--- config.mk ---
export PLATFORM = ihp-sg13g2
export DESIGN_NAME = main_controller
export DESIGN_NICKNAME = d
export VERILOG_FILES = /design/src/rtl/ctrl_pkg.sv /design/src/rtl/main_controller.sv
export SDC_FILE = /design/constraint.sdc
export NUM_CORES = 1
export LEC_CHECK = 0
export BUFFER_PORTS_ARGS = -buffer_cell sg13g2_buf_2
export CAP_MARGIN = 30
export CORE_AREA = 35 35 117 120
export DETAILED_ROUTE_END_ITERATION = 16
export DIE_AREA = 0 0 152 155
export PLACE_DENSITY = 0.74
export SYNTH_ARGS = -nofsm -noshare
export SYNTH_HDL_FRONTEND = slang
export SYNTH_SLANG_ARGS = --single-unit
--- constraint.sdc ---
create_clock -name clk -period 1.5 [get_ports clk]
set_input_delay 0.3 -clock clk [delete_from_list [all_inputs] [get_ports clk]]
set_output_delay 0.3 -clock clk [all_outputs]
set_load 0.05 [all_outputs]
--- src/rtl/ctrl_pkg.sv ---
// Shared definitions for the multi-cycle main controller.
//   - state_t      : 4-bit controller state encoding
//   - OP_*         : instruction opcode constants (IR[15:12])
//   - ALUOP_*      : 2-bit aluop values for the ALU control decoder
//   - SRCB_*       : ALU B-operand select values
//   - moore_t      : bundle of the outputs that depend on the state only
//   - decode_target: next state chosen in DECODE (FETCH means unmapped opcode)
//   - moore_decode : state-only output decode
package ctrl_pkg;

    typedef enum logic [3:0] {
        S_FETCH    = 4'd0,
        S_DECODE   = 4'd1,
        S_MEM_ADDR = 4'd2,
        S_MEM_RD   = 4'd3,
        S_MEM_WB   = 4'd4,
        S_MEM_WR   = 4'd5,
        S_EXEC_C   = 4'd6,
        S_WB_C     = 4'd7,
        S_EXEC_D   = 4'd8,
        S_WB_D     = 4'd9,
        S_JUMP     = 4'd10,
        S_BRZ_CMP  = 4'd11,
        S_BRZ_TGT  = 4'd12
    } state_t;

    localparam logic [3:0] OP_LOAD  = 4'b0000;
    localparam logic [3:0] OP_STORE = 4'b0001;
    localparam logic [3:0] OP_JUMP  = 4'b0010;
    localparam logic [3:0] OP_BRZ   = 4'b0100;
    localparam logic [3:0] OP_TYPEC = 4'b1000;
    // Type-D occupies the whole 11xx quadrant.
    localparam logic [1:0] OP_TYPED_HI = 2'b11;

    localparam logic [1:0] ALUOP_ADD   = 2'b00;
    localparam logic [1:0] ALUOP_SUB   = 2'b01;
    localparam logic [1:0] ALUOP_TYPEC = 2'b10;
    localparam logic [1:0] ALUOP_TYPED = 2'b11;

    localparam logic [1:0] SRCB_REG  = 2'b00;
    localparam logic [1:0] SRCB_IMM  = 2'b01;
    localparam logic [1:0] SRCB_ZERO = 2'b10;

    typedef struct packed {
        logic       pc_write;
        logic       iord;
        logic       mem_read;
        logic       mem_write;
        logic       reg_write;
        logic       mem_to_reg;
        logic       alu_src_a;
        logic [1:0] alu_src_b;
        logic [1:0] aluop;
    } moore_t;

    // Dispatch target out of DECODE. Unmapped opcodes return S_FETCH,
    // which the controller also uses as its illegal-opcode indication.
    function automatic state_t decode_target(input logic [3:0] op);
        state_t t;
        if (op[3:2] == OP_TYPED_HI) begin
            t = S_EXEC_D;
        end else begin
            case (op)
                OP_LOAD:  t = S_MEM_ADDR;
                OP_STORE: t = S_MEM_ADDR;
                OP_JUMP:  t = S_JUMP;
                OP_BRZ:   t = S_BRZ_CMP;
                OP_TYPEC: t = S_EXEC_C;
                default:  t = S_FETCH;
            endcase
        end
        return t;
    endfunction

    // Outputs that are a pure function of the state.
    function automatic moore_t moore_decode(input state_t s);
        moore_t m;
        m = '0;
        case (s)
            S_FETCH: begin
                m.mem_read = 1'b1;
            end
            S_MEM_ADDR: begin
                m.alu_src_a = 1'b1;
                m.alu_src_b = SRCB_IMM;
                m.aluop     = ALUOP_ADD;
            end
            S_MEM_RD: begin
                m.mem_read = 1'b1;
                m.iord     = 1'b1;
            end
            S_MEM_WB: begin
                m.reg_write  = 1'b1;
                m.mem_to_reg = 1'b1;
            end
            S_MEM_WR: begin
                m.mem_write = 1'b1;
                m.iord      = 1'b1;
            end
            S_EXEC_C: begin
                m.alu_src_a = 1'b1;
                m.alu_src_b = SRCB_REG;
                m.aluop     = ALUOP_TYPEC;
            end
            S_WB_C: begin
                m.alu_src_a = 1'b1;
                m.alu_src_b = SRCB_REG;
                m.aluop     = ALUOP_TYPEC;
                m.reg_write = 1'b1;
            end
            S_EXEC_D: begin
                m.alu_src_a = 1'b1;
                m.alu_src_b = SRCB_IMM;
                m.aluop     = ALUOP_TYPED;
            end
            S_WB_D: begin
                m.alu_src_a = 1'b1;
                m.alu_src_b = SRCB_IMM;
                m.aluop     = ALUOP_TYPED;
                m.reg_write = 1'b1;
            end
            S_JUMP: begin
                m.alu_src_b = SRCB_IMM;
                m.aluop     = ALUOP_ADD;
                m.pc_write  = 1'b1;
            end
            S_BRZ_CMP: begin
                m.alu_src_a = 1'b1;
                m.alu_src_b = SRCB_ZERO;
                m.aluop     = ALUOP_SUB;
            end
            S_BRZ_TGT: begin
                m.alu_src_b = SRCB_IMM;
                m.aluop     = ALUOP_ADD;
                m.pc_write  = 1'b1;
            end
            default: begin
                m = '0;
            end
        endcase
        return m;
    endfunction

endpackage

--- src/rtl/main_controller.sv ---
// Multi-cycle main control FSM: fetch/decode/execute/writeback sequencing
// with a mem_ready handshake and a wait-state watchdog.
// Parameter:
//   TIMEOUT     max cycles a memory access may wait before bus_error (1..255)
// Ports:
//   clk, rst_n  rising-edge clock, asynchronous active-low reset
//   opcode      IR[15:12], sampled in DECODE
//   zero        ALU zero flag, sampled in BRZ_CMP
//   mem_ready   memory completes the current access this cycle
//   pc_write, pc_inc, iord, mem_read, mem_write, ir_write, reg_write,
//   mem_to_reg, alu_src_a, alu_src_b, aluop   datapath controls
//   instr_done  pulse on the last cycle of a completed instruction
//   illegal_op  pulse in DECODE for an unmapped opcode
//   bus_error   pulse when a memory access times out
module main_controller
    import ctrl_pkg::*;
#(
    parameter int unsigned TIMEOUT = 255
) (
    input  logic       clk,
    input  logic       rst_n,
    input  logic [3:0] opcode,
    input  logic       zero,
    input  logic       mem_ready,
    output logic       pc_write,
    output logic       pc_inc,
    output logic       iord,
    output logic       mem_read,
    output logic       mem_write,
    output logic       ir_write,
    output logic       reg_write,
    output logic       mem_to_reg,
    output logic       alu_src_a,
    output logic [1:0] alu_src_b,
    output logic [1:0] aluop,
    output logic       instr_done,
    output logic       illegal_op,
    output logic       bus_error
);

    localparam logic [7:0] WAIT_LAST = 8'(TIMEOUT - 1);

    state_t     state_r;
    state_t     state_next_s;
    logic [7:0] wait_cnt_r;
    logic [7:0] wait_cnt_next_s;
    logic       zero_q_r;
    logic       is_store_r;
    logic       active_r;
    moore_t     moore_r;

    logic       mem_state_s;
    logic       timeout_s;
    logic       illegal_s;
    logic       done_s;
    logic       fetch_ack_s;

    // active_r is low during reset and for the first cycle after release, so
    // every output is 0 until the first clock edge and the FSM holds FETCH.
    // Watchdog qualifiers: a request is pending in FETCH, MEM_RD and MEM_WR.
    always_comb begin
        mem_state_s = (state_r == S_FETCH) || (state_r == S_MEM_RD) ||
                      (state_r == S_MEM_WR);
        // mem_ready in the expiry cycle wins over the timeout.
        timeout_s   = active_r && mem_state_s && !mem_ready &&
                      (wait_cnt_r == WAIT_LAST);
        illegal_s   = active_r && (state_r == S_DECODE) &&
                      (decode_target(opcode) == S_FETCH);
        fetch_ack_s = active_r && (state_r == S_FETCH) && mem_ready;
    end

    // Next-state logic.
    always_comb begin
        state_next_s = state_r;
        if (!active_r) begin
            state_next_s = state_r;
        end else if (timeout_s) begin
            state_next_s = S_FETCH;
        end else begin
            case (state_r)
                S_FETCH:    state_next_s = mem_ready ? S_DECODE : S_FETCH;
                S_DECODE:   state_next_s = decode_target(opcode);
                S_MEM_ADDR: state_next_s = is_store_r ? S_MEM_WR : S_MEM_RD;
                S_MEM_RD:   state_next_s = mem_ready ? S_MEM_WB : S_MEM_RD;
                S_MEM_WB:   state_next_s = S_FETCH;
                S_MEM_WR:   state_next_s = mem_ready ? S_FETCH : S_MEM_WR;
                S_EXEC_C:   state_next_s = S_WB_C;
                S_WB_C:     state_next_s = S_FETCH;
                S_EXEC_D:   state_next_s = S_WB_D;
                S_WB_D:     state_next_s = S_FETCH;
                S_JUMP:     state_next_s = S_FETCH;
                S_BRZ_CMP:  state_next_s = zero ? S_BRZ_TGT : S_FETCH;
                S_BRZ_TGT:  state_next_s = S_FETCH;
                default:    state_next_s = S_FETCH;
            endcase
        end
    end

    // Completion pulse; depends on mem_ready/zero in the states that wait on them.
    always_comb begin
        done_s = 1'b0;
        if (!active_r) begin
            done_s = 1'b0;
        end else begin
            case (state_r)
                S_MEM_WB:  done_s = 1'b1;
                S_WB_C:    done_s = 1'b1;
                S_WB_D:    done_s = 1'b1;
                S_JUMP:    done_s = 1'b1;
                S_MEM_WR:  done_s = mem_ready;
                S_BRZ_CMP: done_s = !zero;
                // zero_q_r is always 1 here: BRZ_TGT is only reached on zero=1.
                S_BRZ_TGT: done_s = zero_q_r;
                default:   done_s = 1'b0;
            endcase
        end
    end

    // Wait counter next value: counts only while staying in a memory state
    // without mem_ready; any state change, mem_ready or expiry clears it.
    always_comb begin
        wait_cnt_next_s = 8'd0;
        if (active_r && mem_state_s && !mem_ready && !timeout_s &&
            (state_next_s == state_r)) begin
            wait_cnt_next_s = wait_cnt_r + 8'd1;
        end else begin
            wait_cnt_next_s = 8'd0;
        end
    end

    // State, watchdog and captured-flag registers.
    always_ff @(posedge clk or negedge rst_n) begin
        if (!rst_n) begin
            state_r    <= S_FETCH;
            wait_cnt_r <= 8'd0;
            zero_q_r   <= 1'b0;
            is_store_r <= 1'b0;
            active_r   <= 1'b0;
        end else begin
            state_r    <= state_next_s;
            wait_cnt_r <= wait_cnt_next_s;
            active_r   <= 1'b1;
            if (active_r && (state_r == S_BRZ_CMP)) begin
                zero_q_r <= zero;
            end else begin
                zero_q_r <= zero_q_r;
            end
            if (active_r && (state_r == S_DECODE)) begin
                is_store_r <= (opcode == OP_STORE);
            end else begin
                is_store_r <= is_store_r;
            end
        end
    end

    // Registered state-only outputs, loaded with the decode of the state being
    // entered so they line up with state_r and clear asynchronously on reset.
    always_ff @(posedge clk or negedge rst_n) begin
        if (!rst_n) begin
            moore_r <= '0;
        end else begin
            moore_r <= moore_decode(state_next_s);
        end
    end

    assign pc_write   = moore_r.pc_write;
    assign iord       = moore_r.iord;
    assign mem_read   = moore_r.mem_read;
    assign mem_write  = moore_r.mem_write;
    assign reg_write  = moore_r.reg_write;
    assign mem_to_reg = moore_r.mem_to_reg;
    assign alu_src_a  = moore_r.alu_src_a;
    assign alu_src_b  = moore_r.alu_src_b;
    assign aluop      = moore_r.aluop;
    assign ir_write   = fetch_ack_s;
    assign pc_inc     = fetch_ack_s;
    assign instr_done = done_s;
    assign illegal_op = illegal_s;
    assign bus_error  = timeout_s;

endmodule

--- ihp-sg13g2_excerpts/config.mk ---
# From ihp-sg13g2/config.mk (excerpt)
# The design's config.mk overrides what is set with ?=.
export DONT_USE_CELLS += \
sg13g2_lgcp_1 \
sg13g2_sighold \
sg13g2_slgcp_1 \
sg13g2_dfrbp_2
export CORE_MARGIN ?= 17.5
export PLACE_DENSITY ?= 0.65
export MIN_ROUTING_LAYER    ?= Metal2
export MAX_ROUTING_LAYER    ?= Metal5
--- ihp-sg13g2_excerpts/tech.lef ---
# From ihp-sg13g2/lef/sg13g2_tech.lef (excerpt)
LAYER Metal2
  TYPE ROUTING ;
  DIRECTION VERTICAL ;
  PITCH 0.48 ;
  WIDTH 0.20 ;
END Metal2
LAYER Metal3
  TYPE ROUTING ;
  DIRECTION HORIZONTAL ;
  PITCH 0.42 ;
  WIDTH 0.20 ;
END Metal3
LAYER Metal4
  TYPE ROUTING ;
  DIRECTION VERTICAL ;
  PITCH 0.48 ;
  WIDTH 0.20 ;
END Metal4
LAYER Metal5
  TYPE ROUTING ;
  DIRECTION HORIZONTAL ;
  PITCH 0.42 ;
  WIDTH 0.20 ;
END Metal5
# From ihp-sg13g2/lef/sg13g2_stdcell.lef (excerpt)
SITE CoreSite
  CLASS CORE ;
  SIZE 0.48 BY 3.78 ;
END CoreSite
--- ihp-sg13g2_excerpts/setRC.tcl ---
# From ihp-sg13g2/setRC.tcl (excerpt)
# Resistance in kohm and capacitance in pF, per um of wire. Final timing uses extracted values instead.
set_layer_rc -layer Metal2 -resistance 2.53519E-03 -capacitance 1.69121E-04
set_layer_rc -layer Metal3 -resistance 1.54329E-03 -capacitance 1.82832E-04
set_layer_rc -layer Metal4 -resistance 6.31424E-04 -capacitance 1.66454E-04
set_layer_rc -layer Metal5 -resistance 6.84051E-04 -capacitance 8.57431E-05
set_wire_rc -signal -resistance 2.07259E-03 -capacitance 1.73072E-04
set_wire_rc -clock -resistance 2.48603E-03 -capacitance 1.44812E-04
--- ihp-sg13g2_excerpts/cells.lib ---
/* Parts of the Liberty data used for synthesis and timing (excerpt, values as in the source).
   Cells: for some kinds of gate, the type with the most total area after synthesis (run 1). Some
   cells of the worst setup path after synthesis (run 1) are included. Some of that path's arcs have
   their delay table, with only the index points near the path's slews and loads. Everything else is
   left out. */
/* ihp-sg13g2/lib/sg13g2_stdcell_typ_1p20V_25C.lib */
library (sg13g2_stdcell_typ_1p20V_25C) {
  delay_model : table_lookup;
  capacitive_load_unit (1,pf);
  leakage_power_unit : "1pW";
  time_unit : "1ns";
  voltage_unit : "1V";
  input_threshold_pct_fall : 50;
  input_threshold_pct_rise : 50;
  nom_temperature : 25;
  nom_voltage : 1.2;
  output_threshold_pct_fall : 50;
  output_threshold_pct_rise : 50;
  slew_lower_threshold_pct_fall : 20;
  slew_lower_threshold_pct_rise : 20;
  slew_upper_threshold_pct_fall : 80;
  slew_upper_threshold_pct_rise : 80;
  operating_conditions (sg13g2_stdcell_typ_1p20V_25C) {
    process : 1;
    temperature : 25;
    voltage : 1.2;
  }
  lu_table_template (TIMING_DELAY_7x7ds1) {
    variable_1 : input_net_transition;
    variable_2 : total_output_net_capacitance;
  }
  cell (sg13g2_buf_1) {
    area : 7.2576;
    pin (X) {
      direction : "output";
      function : "A";
      timing () {
        related_pin : "A";
        timing_sense : positive_unate;
        timing_type : combinational;
        cell_rise (TIMING_DELAY_7x7ds1) {
          index_1 ("0.6408, 1.263");
          index_2 ("0.0234, 0.039, 0.0648");
          values ( \
            "0.249008, 0.292117, 0.363637", \
            "0.315172, 0.358203, 0.429152" \
          );
        }
      }
    }
    pin (A) {
      direction : "input";
      capacitance : 0.00226339;
    }
  }
  cell (sg13g2_buf_16) {
    area : 45.36;
    cell_leakage_power : 1385.39;
    pin (X) {
      direction : "output";
      function : "A";
      timing () {
        related_pin : "A";
        timing_sense : positive_unate;
        timing_type : combinational;
        cell_fall (TIMING_DELAY_7x7ds1) {
          index_1 ("0.0186, 0.0966");
          index_2 ("0.001, 0.3744, 0.624");
          values ( \
            "0.0631229, 0.12956, 0.165312", \
            "0.100157, 0.167888, 0.203552" \
          );
        }
      }
    }
    pin (A) {
      direction : "input";
      capacitance : 0.0170499;
    }
  }
  cell (sg13g2_dfrbpq_1) {
    area : 48.9888;
    cell_leakage_power : 510.516;
    pin (Q) {
      direction : "output";
      function : "IQ";
      timing () {
        related_pin : "CLK";
        timing_sense : non_unate;
        timing_type : rising_edge;
        cell_fall (TIMING_DELAY_7x7ds1) {
          index_1 ("0.0186, 0.0966");
          index_2 ("0.001, 0.0234, 0.039");
          values ( \
            "0.154285, 0.209118, 0.243731", \
            "0.191894, 0.246853, 0.281603" \
          );
        }
      }
    }
    pin (CLK) {
      direction : "input";
      capacitance : 0.00276968;
    }
    pin (D) {
      direction : "input";
      capacitance : 0.00141962;
    }
    pin (RESET_B) {
      direction : "input";
      capacitance : 0.00508666;
    }
    ff (IQ,IQN) {
      clear : "RESET_B'";
      clocked_on : "CLK";
      next_state : "D";
    }
  }
  cell (sg13g2_nand2b_1) {
    area : 9.072;
    pin (Y) {
      direction : "output";
      function : "!(!A_N*B)";
      timing () {
        related_pin : "A_N";
        timing_sense : positive_unate;
        timing_type : combinational;
        cell_fall (TIMING_DELAY_7x7ds1) {
          index_1 ("0.0186, 0.0966");
          index_2 ("0.001, 0.0234");
          values ( \
            "0.0626503, 0.158686", \
            "0.0948581, 0.191487" \
          );
        }
      }
    }
    pin (A_N) {
      direction : "input";
      capacitance : 0.00224218;
    }
    pin (B) {
      direction : "input";
      capacitance : 0.00302537;
    }
  }
  cell (sg13g2_nor2_1) {
    area : 7.2576;
    cell_leakage_power : 82.9235;
    pin (Y) {
      direction : "output";
      function : "!(A+B)";
    }
    pin (A) {
      direction : "input";
      capacitance : 0.00304068;
    }
    pin (B) {
      direction : "input";
      capacitance : 0.00291906;
    }
  }
  cell (sg13g2_nor4_1) {
    area : 10.8864;
    pin (Y) {
      direction : "output";
      function : "!(A+B+C+D)";
      timing () {
        related_pin : "C";
        timing_sense : negative_unate;
        timing_type : combinational;
        cell_rise (TIMING_DELAY_7x7ds1) {
          index_1 ("0.0966, 0.174");
          index_2 ("0.039, 0.0648");
          values ( \
            "0.574334, 0.877756", \
            "0.598958, 0.902999" \
          );
        }
      }
    }
    pin (A) {
      direction : "input";
      capacitance : 0.00298675;
    }
    pin (B) {
      direction : "input";
      capacitance : 0.003003;
    }
    pin (C) {
      direction : "input";
      capacitance : 0.00297233;
    }
    pin (D) {
      direction : "input";
      capacitance : 0.00283259;
    }
  }
}
# [Word-level counts from Yosys, hierarchy flattened]
# Cells that the tools add are included.
# W data, S select, Z words.
[classes] mux=21 eq_ne=30 addsub=1 n_reduce_logical=29
[ops] operator="$eq A4 B4 Y1 const B" n=11
[ops] operator="$eq A4 B3 Y1 const B" n=9
[ops] operator="$pmux W4 S4" n=2
[ops] operator="$pmux W4 S8" n=1
[ops] operator="$eq A4 B2 Y1 const B" n=5
[ops] operator="$logic_not A4 Y1" n=4
[ops] operator="$mux W4" n=4
[ops] operator="$reduce_or A2 Y1" n=6
[ops] operator="$logic_and A1 B1 Y1" n=10
[ops] operator="$mux W1" n=9
[ops] operator="$mux W3" n=3
[ops] operator="$add A8 B1 Y8 const B" n=1
[ops] operator="$eq A4 B1 Y1 const B" n=2
[ops] operator="$eq A8 B8 Y1 const B" n=1
[ops] operator="$mux W8" n=1
[ops] operator="$reduce_or A3 Y1" n=2
[ops] operator="$reduce_or A6 Y1" n=1
[ops] operator="$eq A4 B4 Y1" n=1
[ops] operator="$pmux W1 S4" n=1
[ops] operator="$reduce_or A4 Y1" n=1
[ops] operator="$logic_not A1 Y1" n=3
[ops] operator="$eq A2 B2 Y1 const B" n=1
[ops] operator="$logic_or A1 B1 Y1" n=2
[word_totals] input_bits=8 register_bits=26 wordCells=95

# [Depth between registers and ports, before layout]
# Gate-level depths: netlist (run 1).
[logic_depth] word_depth=11 depth_mapped=9 ltp_nobuf=6

# [Worst setup path after synthesis (run 1)]
# Ideal clock, no wire load.
[synth_timing] kind="flip-flop to output port" start="register state_r[2]" end="output pc_inc" path_slack_ns=-0.308 arrival_time_ns=1.508 stages_incl_launch_ff=5 cell_sequence="dfrbpq_1 buf_16 nand2b_1 nor4_1 buf_1"
[synth_via] elab_chain_len=3
[synth_lines] element="start, declared" line="main_controller.sv:43" rtl="state_t state_r;"
[synth_lines] element="start signal, assigned" line="main_controller.sv:140" rtl="state_r <= state_next_s;"
[synth_lines] element="$logic_not A4 Y1" line="main_controller.sv:69" rtl="fetch_ack_s = active_r && (state_r == S_FETCH) && mem_ready;"
[synth_lines] element="$logic_and A1 B1 Y1 (2 in a row)" line="main_controller.sv:69"
[synth_lines] element="end, declared" line="main_controller.sv:26" rtl="output logic pc_inc,"
# No other way between the ends.

# [Worst setup path after layout (run 1)]
[layout_timing] start="register active_r" end="output bus_error"
[layout_via] elab_chain_len=3
[layout_lines] element="start, declared" line="main_controller.sv:49" rtl="logic active_r;"
[layout_lines] element="start signal, assigned" line="main_controller.sv:138" rtl="active_r <= 1'b0;"
[layout_lines] element="start signal, assigned" line="main_controller.sv:142" rtl="active_r <= 1'b1;"
[layout_lines] element="$logic_and A1 B1 Y1 (3 in a row)" line="main_controller.sv:65" rtl="timeout_s = active_r && mem_state_s && !mem_ready &&"
[layout_lines] element="end, declared" line="main_controller.sv:38" rtl="output logic bus_error"
# No other way between the ends.

# [Cells and area after synthesis (run 1), for the excerpt's cell types]
[synth_cell_usage] cell_type="dfrbpq_1" n=26 area_um2=1273.7
[synth_cell_usage] cell_type="buf_16" n=4 area_um2=181.4
[synth_cell_usage] cell_type="nor2_1" n=21 area_um2=152.4
[synth_cell_usage] cell_type="nand2b_1" n=6 area_um2=54.4
[synth_cell_usage] cell_type="nor4_1" n=4 area_um2=43.5
[synth_cell_usage] cell_type="buf_1" n=1 area_um2=7.3
[synth_cell_usage] cell_type="other types (27)" n=112 area_um2=1179.3
[synth_cell_usage] cell_type="all cells" n=174 area_um2=2892.1

# [Slew, load and delay along the worst setup path after synthesis (run 1)]
# Ideal clock, no wire load.
[synth_launch] kind="flip-flop to output port" launch_clk_at_ns=0.0000
[synth_arcs] cell_type="dfrbpq_1" pins="CLK->Q" edges="rise->fall" input_slew_ns=0.0000 fanout=3 load_cap_pF=0.0251 arc_delay_ns=0.2038
[synth_arcs] cell_type="buf_16" pins="A->X" edges="fall->fall" input_slew_ns=0.0837 fanout=10 load_cap_pF=0.0326 arc_delay_ns=0.0997
[synth_arcs] cell_type="nand2b_1" pins="A_N->Y" edges="fall->fall" input_slew_ns=0.0242 fanout=4 load_cap_pF=0.0143 arc_delay_ns=0.1219
[synth_arcs] cell_type="nor4_1" pins="C->Y" edges="fall->rise" input_slew_ns=0.1004 fanout=2 load_cap_pF=0.0523 arc_delay_ns=0.7319
[synth_arcs] cell_type="buf_1" pins="A->X" edges="rise->rise" input_slew_ns=0.9059 fanout=1 load_cap_pF=0.0500 arc_delay_ns=0.3507
[synth_capture] arrival_time_ns=1.5080 t_required_ns=1.2000 path_slack_ns=-0.3080

==> flow_summary.json, run 1 <==
{
  "crit_slowest_cell": "dfrbpq_1",
  "rows": 21,
  "post-synth-top-count-cell": "dfrbpq_1",
  "finalNetCount": 218,
  "synth_simple_gate_area_share": 0.271,
  "cp_data_arrival_time_ns": 1.14,
  "grt_usage": 0.0280,
  "synthXorXnorAreaFrac": 0.0552,
  "tightest_slew_ns": 0.240,
  "via_per_inst": 6.10,
  "synth_cells": 174,
  "clockBufferDepth": 2,
  "hpwl_um": 3860,
  "synth_top_area_share": 0.440,
  "required_ns": 1.20,
  "setup_viol": 0,
  "rsz0062_at_grt": "true",
  "vias": 1281,
  "fmax_ghz": 0.696,
  "comb_power_share": 0.357,
  "ys_top_cells_by_area": "dfrbpq_1 (44%), buf_16 (6.3%), nor2_1 (5.3%)",
  "maxCapViolations": 0,
  "antennaDiodeCount": 0,
  "start_util": 0.446,
  "start_kind": "flip-flop",
  "grt_max_degree": 9,
  "cts_tree": "built",
  "slew_violations": 0,
  "clk_pin_slew_ns": 0.05,
  "dieArea_um2": 23600,
  "drc": 0,
  "drive_gt1_frac": 0.214,
  "finalWirelength_um": 4900,
  "netlist_area_um2": 2890,
  "n_fill_cell": 400,
  "place_congestion": 0.497,
  "largest_reg_flops": 8,
  "first_iter_violations": 80,
  "fin_cells": 210,
  "slowest_delay_ns": 0.28,
  "io_buffers": 23,
  "path_max_fanout": 8,
  "clkPwrFrac": 0.115,
  "synth_flop_cell": "dfrbpq_1",
  "area_growth_pct": 7.84,
  "power_switching_mw": 0.734,
  "drv_fanout": 0,
  "dpl.cell_count": 203,
  "root_buffer": "buf_4",
  "internal_power_mw": 1.57,
  "core_area_um2": 6480,
  "critPathTopFamily": "simple AND/OR/NAND/NOR gates",
  "tapCellCount": 0,
  "ir_drop_v": 0.00344,
  "regMostFlops": "wait_cnt_r",
  "crit_type": "reg2out",
  "pwr-share-seq": 0.528,
  "slew_headroom": 0.904,
  "drt-pass1-iter-count": 4,
  "synth-compound-area-share": 0.111,
  "p_leak_nw": 221,
  "die_h_um": 155,
  "synth_warnings": 1,
  "grt_pass1_wl_um": 7620,
  "ys_ff_latch": 26,
  "antenna_found_initial": 0,
  "final_core_util": 0.482,
  "yosysSeqAreaShare": 0.440,
  "cts_htree_levels": 2,
  "power_per_cell_area_nw_per_um2": 738,
  "hp-class": "reg2reg",
  "syn_nets": 182,
  "postRouteAntennaNets": 0,
  "swShare": 0.319,
  "synthTopCellsByCount": "dfrbpq_1 (26), nor2_1 (21), inv_1 (11)",
  "grt_overflow_total": 0,
  "avgSynthCellArea_um2": 16.6,
  "post_drt_wl_per_cell_um": 23.3,
  "synth_mux_area_frac": 0.0188,
  "pin_count": 24,
  "synth_cell_types": 33,
  "final.period_utilization": 0.958,
  "grt_pass1_vias": 1237,
  "numCtsBuffers": 5,
  "cp-end-kind": "primary output",
  "yosysTopAreaCell": "dfrbpq_1",
  "clock-sinks": 26,
  "path_buf_inv": 2,
  "cp_cell_sequence": "inv_1, or2_1, nor4_2, buf_8",
  "synth_comb_area_leader": "simple AND/OR/NAND/NOR gates",
  "hold_violations": 0,
  "worstSkewPairLatency_ns": 0.19,
  "outcome": "complete, no violations",
  "fin_worst_skew_ns": 0.00332,
  "top_regs": "wait_cnt_r x8, state_r x4",
  "die_x_um": 152,
  "layout_min_cycle_time_ns": 1.44
}
==> cell type report <==
type	count	area, um2	share of cell area
multi-input cells	126	1340	0.428
flip-flops and latches	26	1280	0.409
repair buffers	38	350	0.112
clock buffers	5	72.6	0.0233
inverters	12	67.1	0.0215
clock inverters	2	10.9	0.00349
tie cells	1	7.26	0.00233
==> power groups by stage <==
stage          clock, mW  sequential [mW]  combinational [mW]
2_1_floorplan          0             1.36               0.612
3_3_place_gp           0             1.22               0.822
3_5_place_dp           0             1.23               0.826
4_1_cts            0.275             1.22               0.829
5_1_grt            0.296             1.22               0.894
6_report           0.266             1.22               0.821
==> placed cells by master, fill, tap and decap left out, types with 6 or more instances in the layout <==
cell type   n
a21oi_1     6
buf_1      13
buf_2      23
dfrbpq_1   25
inv_1      13
nand2_1     8
nand3_1     6
nand4_1     9
nor2_1     21
nor3_1      6
o21ai_1    10
or2_1       6
xnor2_1     6
==> final timing paths <==
check / startpoint / end / slack, ns / cells past startpoint
min in group asynchronous: rst_n / state_r[1] / 0.32 / 1
min reg2reg: wait_cnt_r[0] / wait_cnt_r[0] / 0.30 / 1
min: wait_cnt_r[0] / wait_cnt_r[0] / 0.30 / 1
max in group asynchronous: rst_n / alu_src_a / 0.82 / 3
max: active_r / bus_error / 0.06 / 4
max reg2reg: active_r / alu_src_a / 0.15 / 7
==> logic make-up after synthesis <==
kind of cell           Yosys count
AO/OA/AOI/OAI                   29
other                            1
flip-flops                      26
AND/OR/NAND/NOR                 83
multiplexers                     3
buffers and inverters           21
XOR/XNOR                        11
==> routing by layer <==
layer | vias to the layer above | global-route usage | wire (um)
Metal1 | 691 | - | -
Metal5 | - | 0 | 0
Metal2 | 572 | 0.0739 | 2760
Metal4 | 0 | 0 | 99
Metal3 | 18 | 0.0419 | 2040
==> stage by stage <==
stage / TNS, ns / worst slack [ns] / total power, mW / instance area (um2) / hold WS, ns
6_report: 0 / 0.0624 / 2.30 / 3120 / 0.302
5_1_grt: -0.0183 / -0.00933 / 2.41 / 3120 / 0.306
4_1_cts: 0 / 0.0226 / 2.32 / 3110 / 0.305
3_5_place_dp: 0 / 0.111 / 2.05 / 3010 / 0.292
3_3_place_gp: 0 / 0.117 / 2.05 / 3010 / 0.283
2_1_floorplan: 0 / 0.0209 / 1.98 / 2900 / 0.266
==> repair_timing <==
action,4_1_cts,5_1_grt
hold endpoints to repair,0,0
setup buffers,0,0
pin swaps,0,1
cloned,0,0
hold buffers,0,0
endpoints found under the setup margin,1,2
resized for setup,3,1
Power figures use the tool's default switching activity.
==> run 2, diff against run 1 <==
--- a/config.mk
+++ b/config.mk
@@ -10,7 +10,6 @@
 export CORE_AREA = 35 35 117 120
 export DETAILED_ROUTE_END_ITERATION = 16
 export DIE_AREA = 0 0 152 155
-export PLACE_DENSITY = 0.74
 export SYNTH_ARGS = -nofsm -noshare
 export SYNTH_HDL_FRONTEND = slang
 export SYNTH_SLANG_ARGS = --single-unit
==> flow_summary.json, run 2 (same netlist as run 1, synthesis figures left out) <==
{
  "wl_metal3_um": 2200,
  "place_congestion": 0.496,
  "hpwl_um": 4400,
  "final.period_utilization": 0.937,
  "layout_min_cycle_time_ns": 1.41,
  "clock-sinks": 26,
  "top_regs": "wait_cnt_r x8, state_r x4",
  "grt_max_degree": 9,
  "path_buf_inv": 2,
  "power_per_cell_area_nw_per_um2": 745,
  "dieArea_um2": 23600,
  "post_drt_wl_per_cell_um": 25.9,
  "root_buffer": "buf_4",
  "final_common_cell": "buf_2",
  "grt_pass1_wl_um": 8580,
  "vias": 1329,
  "required_ns": 1.20,
  "antennaDiodeCount": 0,
  "regMostFlops": "wait_cnt_r",
  "clk_pin_slew_ns": 0.06,
  "slowest_delay_ns": 0.26,
  "drive_gt1_frac": 0.227,
  "drc": 0,
  "die_h_um": 155,
  "n_fill_cell": 388,
  "core_area_um2": 6480,
  "hold_buffers": 0,
  "rows": 21,
  "finalInstanceArea_um2": 3160,
  "p_leak_nw": 222,
  "wl_metal4_um": 38,
  "antenna_found_initial": 0,
  "fmax_ghz": 0.711,
  "cts_tree": "built",
  "postRouteAntennaNets": 0,
  "crit_type": "reg2out",
  "crit_slowest_cell": "dfrbpq_1",
  "tapCellCount": 0,
  "fin_total_pwr_mw": 2.35,
  "numCtsBuffers": 5,
  "path_max_fanout": 8,
  "die_x_um": 152,
  "fin_tns_setup_ns": 0,
  "cp_data_arrival_time_ns": 1.11,
  "grt_pass1_vias": 1298,
  "slew_violations": 0,
  "tightest_slew_ns": 0.239,
  "start_kind": "flip-flop",
  "placed_area_um2": 3010,
  "io_buffers": 23,
  "finalWirelength_um": 5600,
  "cts_htree_levels": 2,
  "start_util": 0.446,
  "setup_viol": 0,
  "first_iter_violations": 105,
  "rsz0062_at_grt": "false",
  "multi_input_area_um2": 1340,
  "cp-end-kind": "primary output",
  "finalNetCount": 224,
  "drt-pass1-iter-count": 4,
  "critPathTopFamily": "buffers and inverters",
  "pin_count": 24,
  "worst_hold_slack_ns": 0.292,
  "final_cell_mix": "buf_2 (26), dfrbpq_1 (23), nor2_1 (21)",
  "drv_fanout": 0,
  "ir_drop_v": 0.00362,
  "via_per_inst": 6.15,
  "regArea_um2": 1280,
  "clockBufferDepth": 2,
  "hold_violations": 0,
  "grt_usage": 0.0317,
  "outcome": "complete, no violations",
  "wl_metal2_um": 3360,
  "worstSkewPairLatency_ns": 0.20,
  "r2r_slack_ns": 0.10,
  "cp_cell_sequence": "buf_1, o21ai_1, nand4_1, a21oi_1, buf_2",
  "fin_worst_skew_ns": 0.00862,
  "largest_reg_flops": 8,
  "maxCapViolations": 0,
  "slew_headroom": 0.905,
  "area_growth_pct": 9.10,
  "grt_overflow_total": 0,
  "hp-class": "reg2reg"
}
-- run 2: timing repair --
item	4_1_cts	5_1_grt
pin swaps	0	3
setup buffers	0	4
endpoints found under the setup margin	1	5
resized for setup	2	6
-- run 2: worst register-to-register path, stage by stage, from the launching register on --
cell and delay (ns):
dfrbpq_1 0.27, buf_1 0.17, nor2_1 0.08, a221oi_1 0.13, o21ai_1 0.15, and2_1 0.16
nor4_1 0.20, or2_1 0.12
-- run 2: power breakdown --
group          internal, mW  switching (mW)
registers              1.15          0.0681
clock network         0.127           0.151
logic                 0.307           0.547
total                  1.58           0.766
-- run 2: through the flow --
step	util	worst slack, ns	std cells
floorplan	-	0.0209	174
global placement	0.465	0.109	205
detailed placement	0.465	0.113	205
CTS	0.479	0.00923	212
global route	0.487	0.00144	216
finish	0.487	0.0943	216
-- run 2: metal layers --
layer / GRT usage / vias to the layer above / share of wire
Metal4: 0 / 0 / 0.0068
Metal3: 0.0458 / 12 / 0.39
Metal2: 0.0854 / 613 / 0.60
Metal5: 0 / - / 0
Metal1: - / 704 / -
-- run 2: final cells by class --
| class | instances | share of cell area |
|---|---|---|
| Tie cell | 1 | 0.00230 |
| Clock buffer | 5 | 0.0230 |
| Inverter | 12 | 0.0213 |
| Timing Repair Buffer | 44 | 0.121 |
| Multi-Input combinational cell | 126 | 0.423 |
| Sequential cell | 26 | 0.405 |
| Clock inverter | 2 | 0.00345 |
-- run 2: path summary, 6_finish.rpt --
kind | start | endpoint | cells after the start
worst max-delay path | state_r[3] | instr_done | 5
worst min-delay path | wait_cnt_r[0] | wait_cnt_r[0] | 1
worst max register to register | state_r[0] | alu_src_b[0] | 7
worst min register to register | wait_cnt_r[0] | wait_cnt_r[0] | 1
max in group asynchronous | rst_n | wait_cnt_r[4] | 2
min in group asynchronous | rst_n | aluop[1] | 1
